File: config.mk
export PLATFORM = asap7
export DESIGN_NAME = sha_msg_padder
export DESIGN_NICKNAME = d
export VERILOG_FILES = /design/src/rtl/sha_pad_pkg.sv /design/src/rtl/sha_blk_buf.sv /design/src/rtl/sha_msg_padder.sv
export SDC_FILE = /design/constraint.sdc
export NUM_CORES = 2
export LEC_CHECK = 0
export BUFFER_PORTS_ARGS = -buffer_cell BUFx3_ASAP7_75t_R
export CAP_MARGIN = 20
export CORE_MARGIN = 3
export CORE_UTILIZATION = 31
export CORNER = WC
export DETAILED_ROUTE_END_ITERATION = 10
export PLACE_DENSITY_LB_ADDON = 0.12
export SETUP_SLACK_MARGIN = 5.0
export SKIP_LAST_GASP = 1
export SLEW_MARGIN = 20
export SYNTH_ARGS = -nofsm -noshare
export SYNTH_HDL_FRONTEND = slang
export SYNTH_SLANG_ARGS = --single-unit
File: constraint.sdc
# times in ps, capacitances in fF
create_clock -name clk -period 2100 [get_ports clk]
set_input_delay 420 -clock clk [delete_from_list [all_inputs] [get_ports clk]]
set_output_delay 420 -clock clk [all_outputs]
set_load 0.5 [all_outputs]
File: src/rtl/sha_pad_pkg.sv
// sha_pad_pkg: shared types and helpers for the SHA message padder.
//   - pad_state_e : padder FSM state encoding
//   - next_blk_e  : what the padder does once the core finishes the current block
//   - NW/LP constants for SHA-256 (512-bit block) and SHA-384/512 (1024-bit block)
//   - PAD_MARK and the final-word masking helpers
package sha_pad_pkg;

  typedef enum logic [2:0] {
    ST_IDLE,
    ST_FILL,
    ST_PADW,
    ST_ZERO,
    ST_LENW,
    ST_ISSUE,
    ST_WAIT,
    ST_DONE
  } pad_state_e;

  // Follow-up action after the core acknowledges a block.
  typedef enum logic [1:0] {
    NX_FILL,  // message continues into the next block
    NX_MARK,  // message ended on the last word; marker opens the next block
    NX_LEN,   // marker placed but no room for the length; length-only block
    NX_DONE   // block carried the length field; message finished
  } next_blk_e;

  localparam logic [31:0] PAD_MARK = 32'h8000_0000;

  localparam logic [5:0] NW_256 = 6'd16;
  localparam logic [5:0] NW_512 = 6'd32;
  localparam logic [5:0] LP_256 = 6'd14;
  localparam logic [5:0] LP_512 = 6'd28;

  // Words per block for the selected mode (wide = hash_size[1]).
  function automatic logic [5:0] nw_of(input logic wide);
    return wide ? NW_512 : NW_256;
  endfunction

  // First word of the length field for the selected mode.
  function automatic logic [5:0] lp_of(input logic wide);
    return wide ? LP_512 : LP_256;
  endfunction

  // Mask of the valid message bytes in a final word (nb = valid bytes - 1).
  function automatic logic [31:0] byte_mask(input logic [1:0] nb);
    logic [31:0] m;
    case (nb)
      2'd0:    m = 32'hFF00_0000;
      2'd1:    m = 32'hFFFF_0000;
      2'd2:    m = 32'hFFFF_FF00;
      default: m = 32'hFFFF_FFFF;
    endcase
    return m;
  endfunction

  // Final word with the unused bytes cleared and the 0x80 marker placed in
  // the byte right after the last valid one (only meaningful for nb < 3).
  function automatic logic [31:0] tail_word(input logic [31:0] d, input logic [1:0] nb);
    logic [5:0] sh;
    sh = 6'({nb, 3'b000}) + 6'd8;
    return (d & byte_mask(nb)) | (PAD_MARK >> sh);
  endfunction

endpackage

File: src/rtl/sha_blk_buf.sv
// sha_blk_buf: 32 x 32-bit block buffer feeding the SHA core.
//   clk, rst  : clock, asynchronous active-low reset (buffer cleared)
//   clr       : synchronous clear of every word
//   we/waddr/wdata : single-word write; a write wins over clr for its word,
//               so a block can be cleared and its first word stored together
//   rdata     : flattened block, word 0 at [1023:992]
module sha_blk_buf (
  input  logic          clk,
  input  logic          rst,
  input  logic          clr,
  input  logic          we,
  input  logic [4:0]    waddr,
  input  logic [31:0]   wdata,
  output logic [1023:0] rdata
);

  logic [31:0] mem_q [32];
  logic [31:0] mem_d [32];

  always_comb begin
    for (int i = 0; i < 32; i++) begin
      mem_d[i] = mem_q[i];
      if (clr) mem_d[i] = '0;
      if (we && (waddr == 5'(i))) mem_d[i] = wdata;
    end
  end

  always_ff @(posedge clk or negedge rst) begin
    if (!rst) begin
      mem_q <= '{default: '0};
    end else begin
      mem_q <= mem_d;
    end
  end

  always_comb begin
    rdata = '0;
    for (int i = 0; i < 32; i++) begin
      rdata[1023-32*i -: 32] = mem_q[i];
    end
  end

endmodule

File: src/rtl/sha_msg_padder.sv
// sha_msg_padder: FIPS 180-4 message padder in front of the SHA core.
//   clk, rst            : clock, asynchronous active-low reset
//   hash_size           : mode, bit1 selects 1024-bit blocks (SHA-384/512)
//   msg_empty           : request a zero-length message while idle
//   s_data/s_valid/s_last/s_bytes/s_ready : 32-bit big-endian message stream
//   sha_start           : pulse issuing the first block of a message
//   sha_input_valid     : pulse issuing each later block
//   sha_win             : current block, word 0 at [1023:992]
//   sha_hash_size       : mode latched at message start
//   sha_output_valid    : core finished the issued block
//   busy, msg_done      : message in progress / final block hashed
//   len_err             : bit count overflowed LEN_W during this message
//
// Handshake: a word transfers on a rising clk edge where s_valid and s_ready
// are both high; s_ready depends only on internal state, never on s_valid.
module sha_msg_padder
  import sha_pad_pkg::*;
#(
  parameter int LEN_W = 64
) (
  input  logic          clk,
  input  logic          rst,
  input  logic [1:0]    hash_size,
  input  logic          msg_empty,
  input  logic [31:0]   s_data,
  input  logic          s_valid,
  input  logic          s_last,
  input  logic [1:0]    s_bytes,
  output logic          s_ready,
  output logic          sha_start,
  output logic          sha_input_valid,
  output logic [1023:0] sha_win,
  output logic [1:0]    sha_hash_size,
  input  logic          sha_output_valid,
  output logic          busy,
  output logic          msg_done,
  output logic          len_err
);

  pad_state_e       state_q, state_d;
  next_blk_e        nx_q, nx_d;
  logic [4:0]       widx_q, widx_d;
  logic [LEN_W-1:0] bitlen_q, bitlen_d;
  logic             len_err_q, len_err_d;
  logic [1:0]       hs_q, hs_d;
  logic             first_q, first_d;
  // Holds s_ready low for the first cycle after reset release.
  logic             run_q;

  logic             buf_clr, buf_we;
  logic [4:0]       buf_waddr;
  logic [31:0]      buf_wdata;

  logic             in_idle, wide, acc;
  logic [5:0]       nw, lp, next_pos, lw_sel;
  logic [4:0]       cur_idx;
  logic [LEN_W-1:0] base_len;
  logic [LEN_W:0]   inc, len_sum;
  logic [127:0]     len128;
  logic [31:0]      len_word;

  sha_blk_buf u_buf (
    .clk   (clk),
    .rst   (rst),
    .clr   (buf_clr),
    .we    (buf_we),
    .waddr (buf_waddr),
    .wdata (buf_wdata),
    .rdata (sha_win)
  );

  // Datapath helpers. In IDLE the incoming word starts a fresh message, so
  // mode, index and length come from the inputs / zero rather than the flops.
  always_comb begin
    in_idle  = (state_q == ST_IDLE);
    wide     = in_idle ? hash_size[1] : hs_q[1];
    nw       = nw_of(wide);
    lp       = lp_of(wide);
    cur_idx  = in_idle ? 5'd0 : widx_q;
    base_len = in_idle ? '0 : bitlen_q;
    if (s_last && (s_bytes != 2'd3)) inc = (LEN_W+1)'({s_bytes, 3'b000} + 5'd8);
    else                             inc = (LEN_W+1)'(32);
    len_sum  = {1'b0, base_len} + inc;
    // Length field is MSB-first; lw_sel counts words from the least
    // significant end, so bits above LEN_W come out as zero.
    len128   = 128'(bitlen_q);
    lw_sel   = nw - 6'd1 - {1'b0, widx_q};
    len_word = 32'(len128 >> {lw_sel, 5'b00000});
    next_pos = {1'b0, widx_q} + 6'd1;
    s_ready  = (in_idle && run_q) ||
               ((state_q == ST_FILL) && ({1'b0, widx_q} < nw));
    acc      = s_valid && s_ready;
  end

  always_comb begin
    state_d         = state_q;
    nx_d            = nx_q;
    widx_d          = widx_q;
    bitlen_d        = bitlen_q;
    len_err_d       = len_err_q;
    hs_d            = hs_q;
    first_d         = first_q;
    buf_clr         = 1'b0;
    buf_we          = 1'b0;
    buf_waddr       = widx_q;
    buf_wdata       = '0;
    sha_start       = 1'b0;
    sha_input_valid = 1'b0;
    msg_done        = 1'b0;

    case (state_q)
      ST_IDLE: begin
        if (s_valid && run_q) begin
          // Word itself is handled by the accept path below.
          buf_clr   = 1'b1;
          hs_d      = hash_size;
          first_d   = 1'b1;
          len_err_d = 1'b0;
        end else if (msg_empty && run_q) begin
          buf_clr   = 1'b1;
          hs_d      = hash_size;
          first_d   = 1'b1;
          len_err_d = 1'b0;
          bitlen_d  = '0;
          widx_d    = '0;
          state_d   = ST_PADW;
        end
      end
      ST_PADW: begin
        buf_we    = 1'b1;
        buf_wdata = PAD_MARK;
        state_d   = ST_ZERO;
      end
      ST_ZERO: begin
        // widx points at the word holding the marker.
        if (next_pos <= lp) begin
          widx_d  = lp[4:0];
          state_d = ST_LENW;
        end else begin
          nx_d    = NX_LEN;
          state_d = ST_ISSUE;
        end
      end
      ST_LENW: begin
        buf_we    = 1'b1;
        buf_wdata = len_word;
        if ({1'b0, widx_q} == nw - 6'd1) begin
          nx_d    = NX_DONE;
          state_d = ST_ISSUE;
        end else begin
          widx_d  = widx_q + 5'd1;
        end
      end
      ST_ISSUE: begin
        sha_start       = first_q;
        sha_input_valid = !first_q;
        first_d         = 1'b0;
        state_d         = ST_WAIT;
      end
      ST_WAIT: begin
        if (sha_output_valid) begin
          buf_clr = 1'b1;
          case (nx_q)
            NX_FILL: begin widx_d = '0;       state_d = ST_FILL; end
            NX_MARK: begin widx_d = '0;       state_d = ST_PADW; end
            NX_LEN:  begin widx_d = lp[4:0];  state_d = ST_LENW; end
            default: begin                    state_d = ST_DONE; end
          endcase
        end
      end
      ST_DONE: begin
        msg_done = 1'b1;
        state_d  = ST_IDLE;
      end
      default: ;  // ST_FILL: words handled by the accept path
    endcase

    if (acc) begin
      bitlen_d  = len_sum[LEN_W-1:0];
      len_err_d = len_err_d | len_sum[LEN_W];
      buf_we    = 1'b1;
      buf_waddr = cur_idx;
      buf_wdata = s_data;
      if (s_last && (s_bytes != 2'd3)) begin
        buf_wdata = tail_word(s_data, s_bytes);
        widx_d    = cur_idx;
        state_d   = ST_ZERO;
      end else if (s_last) begin
        if ({1'b0, cur_idx} == nw - 6'd1) begin
          // Block is full: marker and length go into an extra block.
          nx_d    = NX_MARK;
          state_d = ST_ISSUE;
        end else begin
          widx_d  = cur_idx + 5'd1;
          state_d = ST_PADW;
        end
      end else if ({1'b0, cur_idx} == nw - 6'd1) begin
        nx_d    = NX_FILL;
        state_d = ST_ISSUE;
      end else begin
        widx_d  = cur_idx + 5'd1;
        state_d = ST_FILL;
      end
    end
  end

  always_ff @(posedge clk or negedge rst) begin
    if (!rst) begin
      state_q   <= ST_IDLE;
      nx_q      <= NX_FILL;
      widx_q    <= '0;
      bitlen_q  <= '0;
      len_err_q <= 1'b0;
      hs_q      <= '0;
      first_q   <= 1'b0;
      run_q     <= 1'b0;
    end else begin
      state_q   <= state_d;
      nx_q      <= nx_d;
      widx_q    <= widx_d;
      bitlen_q  <= bitlen_d;
      len_err_q <= len_err_d;
      hs_q      <= hs_d;
      first_q   <= first_d;
      run_q     <= 1'b1;
    end
  end

  assign busy          = (state_q != ST_IDLE) && (state_q != ST_DONE);
  assign sha_hash_size = hs_q;
  assign len_err       = len_err_q;

endmodule
==> impl_metrics.toml <==
[outcome]
outcome = "completed"

[floorplanning]
core_um2 = 2460
row_count = 183
fp.dieH_um = 55.9
initial_core_util_pct = 31.3
dieArea_um2 = 3120
die_w_um = 55.9
ioPinCount = 1074

[timing]
tightest_slew_ps = 270
slew_headroom_pct = 15.5
fin_crit_sh_pct = 54.3
hold_viol = 0
fin_setup_tns_ps = 0
max_freq_mhz = 876
finalSetupViolCount = 0
min_period_ps = 1141
rsz0062_at_grt = "false"
finClkSkew_ps = 18.0
maxSlewViolCount = 0

[placed_design]
hpwl_mm = 24.0
postPlaceCellArea_um2 = 904
place_congestion = 0.591
port_buffers = 1073

[clock_tree]
h-tree-depth = 3
cts_made_buffers = 69
path_clk_slew_ps = 24
clock-sinks = 1100
insertion_delay_ps = 140
root_buffer = "BUFx16f"
postCtsSetupBuffers = 0
hold_buffers = 0
cts_repair_resize_count = 0
cts_tree = "built"
clock_path_buffers = 3

[grt]
grt_pass1_wl_mm = 44.4
grt_usage_pct = 12.3
grt_overflow_total = 0
grt_max_degree = 107
grt_pass1_vias = 51440

[critical_path]
cp.arrival_ps = 721
crit_path_max_fanout = 26
startpoint_type = "flop"
path_class = "flop to output port"
cp-end-kind = "output port"
crit_required_ps = 1680

[yosys]
synth_seq_area_share_pct = 54.1
syn_avg_cell_area_um2 = 0.144
synth_cells = 5364
synth_cell_type_count = 45
yosys_register_bits = 1100
ys_warn_count = 1
syn_area_um2 = 771

[power_and_ir_drop]
p_clk_share_pct = 32.0
p_leak_nw = 12400
internal_power_w = 0.000908
combPwrFrac_pct = 37.6
powerDensity_nw_per_um2 = 1580
peakVddDrop_v = 0.000739
p_seq_share_pct = 30.4
p_sw_share_pct = 38.9
p_sw_w = 0.000586

[worst_hold_path]
min_path_type = "flop to flop"

[cells_and_area]
fin_nets = 7371
drive_above_1_share_pct = 21.2
final_area_um2 = 950
seqCellArea_um2 = 417
nFillCells = 12261
n_antenna_cell = 0
layout_commonest_cell = "TIEHIx1"
areaGrowthSynthToFinish_pct = 23.3
multiInputGateArea_um2 = 269
final_cell_mix = "1101 x TIEHIx1, 1100 x INVx1, 1100 x DFFASRHQNx1"

[detailed_routing]
drcViolationCount = 0
vias_per_cell = 8.23
detail-route-antenna-nets = 0
drtIter0Drc = 1671
dr.pass1.iters = 4
wl_mm = 33.8
num_vias = 64537
wl_per_cell_um = 4.31

[flow_run]
max-cap-violations = 0
==> final timing paths <==
check / start / slack (ps) / depth (start not counted) / end
worst max-delay path: state_q[1]$_DFFE_PN0P_ / 959 / 4 / busy
worst min-delay path: u_buf.rdata[492]$_DFFE_PN0P_ / 84 / 1 / u_buf.rdata[492]$_DFFE_PN0P_
worst max register to register: state_q[0]$_DFFE_PN0P_ / 1024 / 12 / u_buf.rdata[699]$_DFFE_PN0P_
worst min register to register: u_buf.rdata[492]$_DFFE_PN0P_ / 84 / 1 / u_buf.rdata[492]$_DFFE_PN0P_
max in group asynchronous: rst / 1288 / 4 / u_buf.rdata[594]$_DFFE_PN0P_
min in group asynchronous: rst / 289 / 1 / u_buf.rdata[973]$_DFFE_PN0P_
==> layout make-up <==
type,count,area share [%]
sequential,1100,43.9
multi-input combinational,2675,28.3
timing repair buffer,1279,12.4
inverter,1102,5.07
tie,1101,5.07
clock buffer,100,3.58
tap,458,1.41
clock inverter,24,0.334
==> worst max-delay path: stages, from the launching register on <==
cell and delay (ps):
DFFASRHQNx1 173, NAND3x1 146, BUFx2 148, AND2x2 67, BUFx3 27
==> sequential cells by signal (all words and copies together), names as in the netlist <==
signal,count
u_buf.rdata,1024
bitlen_q,61
widx_q,5
state_q,3
nx_q,2
sha_hash_size,2
first_q,1
len_err,1
run_q,1
==> synthesized netlist by cell type, drive strengths merged <==
master	count	area (um2)
AO32	31	3.62
OAI21	710	82.8
BUF	486	37.5
OA22	1	0.146
AND2	38	3.32
OA31	4	0.875
OR2	31	2.71
TIEHI	1	0.0437
NAND3	6	0.962
OA21	31	3.16
NOR3	7	1.12
AND3	326	28.5
NOR2	31	2.71
AO21	346	30.3
OR4	48	4.90
OR5	20	2.33
OA222	1	0.175
AND4	22	2.26
DFFASRHQN	1100	417
AO221	5	0.729
AO211	1	0.233
OA211	26	3.03
OR3	771	67.4
NAND2	77	6.79
XNOR2	6	0.991
INV	1102	48.2
XOR2	2	0.321
FA	1	0.204
AO22	8	1.05
OAI22	74	10.8
AOI221	1	0.204
AOI211	5	0.875
AOI22	6	0.875
AOI21	33	3.85
AND5	3	0.350
AO31	3	0.700
==> layer usage <==
metal / up-vias / wire length (um) / GRT usage, %
M5: 4 / 1240 / 2.64
M7: - / 5 / 0
M3: 5133 / 16000 / 24.4
M1: 20186 / - / -
M2: 38439 / 12000 / 26.8
M6: 2 / 0 / 0
M4: 773 / 4530 / 6.36
==> kinds of logic after synthesis <==
kind of cell    synth area share (%)
buf+inv                         11.1
simple gates                    16.0
compound gates                  18.6
flops                           54.1
xor+xnor                       0.170
fa+ha+maj                     0.0265
other cells                  0.00567
==> per-stage QoR <==
| stage | utilization (%) | hold WS, ps | setup slack (ps) | total power (W) | std cells |
|---|---|---|---|---|---|
| floorplan | - | 80.6 | 1184 | 0.000808 | 6464 |
| global placement | 36.7 | 84.2 | 857 | 0.00102 | 7670 |
| detailed placement | 36.7 | 83.6 | 851 | 0.00102 | 7674 |
| CTS | 38.2 | 84.4 | 948 | 0.00150 | 7798 |
| global route | 38.6 | 86.5 | 938 | 0.00155 | 7839 |
| finish | 38.6 | 83.5 | 959 | 0.00151 | 7839 |
==> power groups by stage <==
stage	Combinational, W	Clock [W]	Sequential [W]
6_report	0.000566	0.000482	0.000458
5_1_grt	0.000593	0.000500	0.000462
4_1_cts	0.000556	0.000485	0.000458
3_5_place_dp	0.000554	0	0.000464
3_3_place_gp	0.000552	0	0.000464
2_1_floorplan	0.000357	0	0.000451
Power figures use the tool's default switching activity.
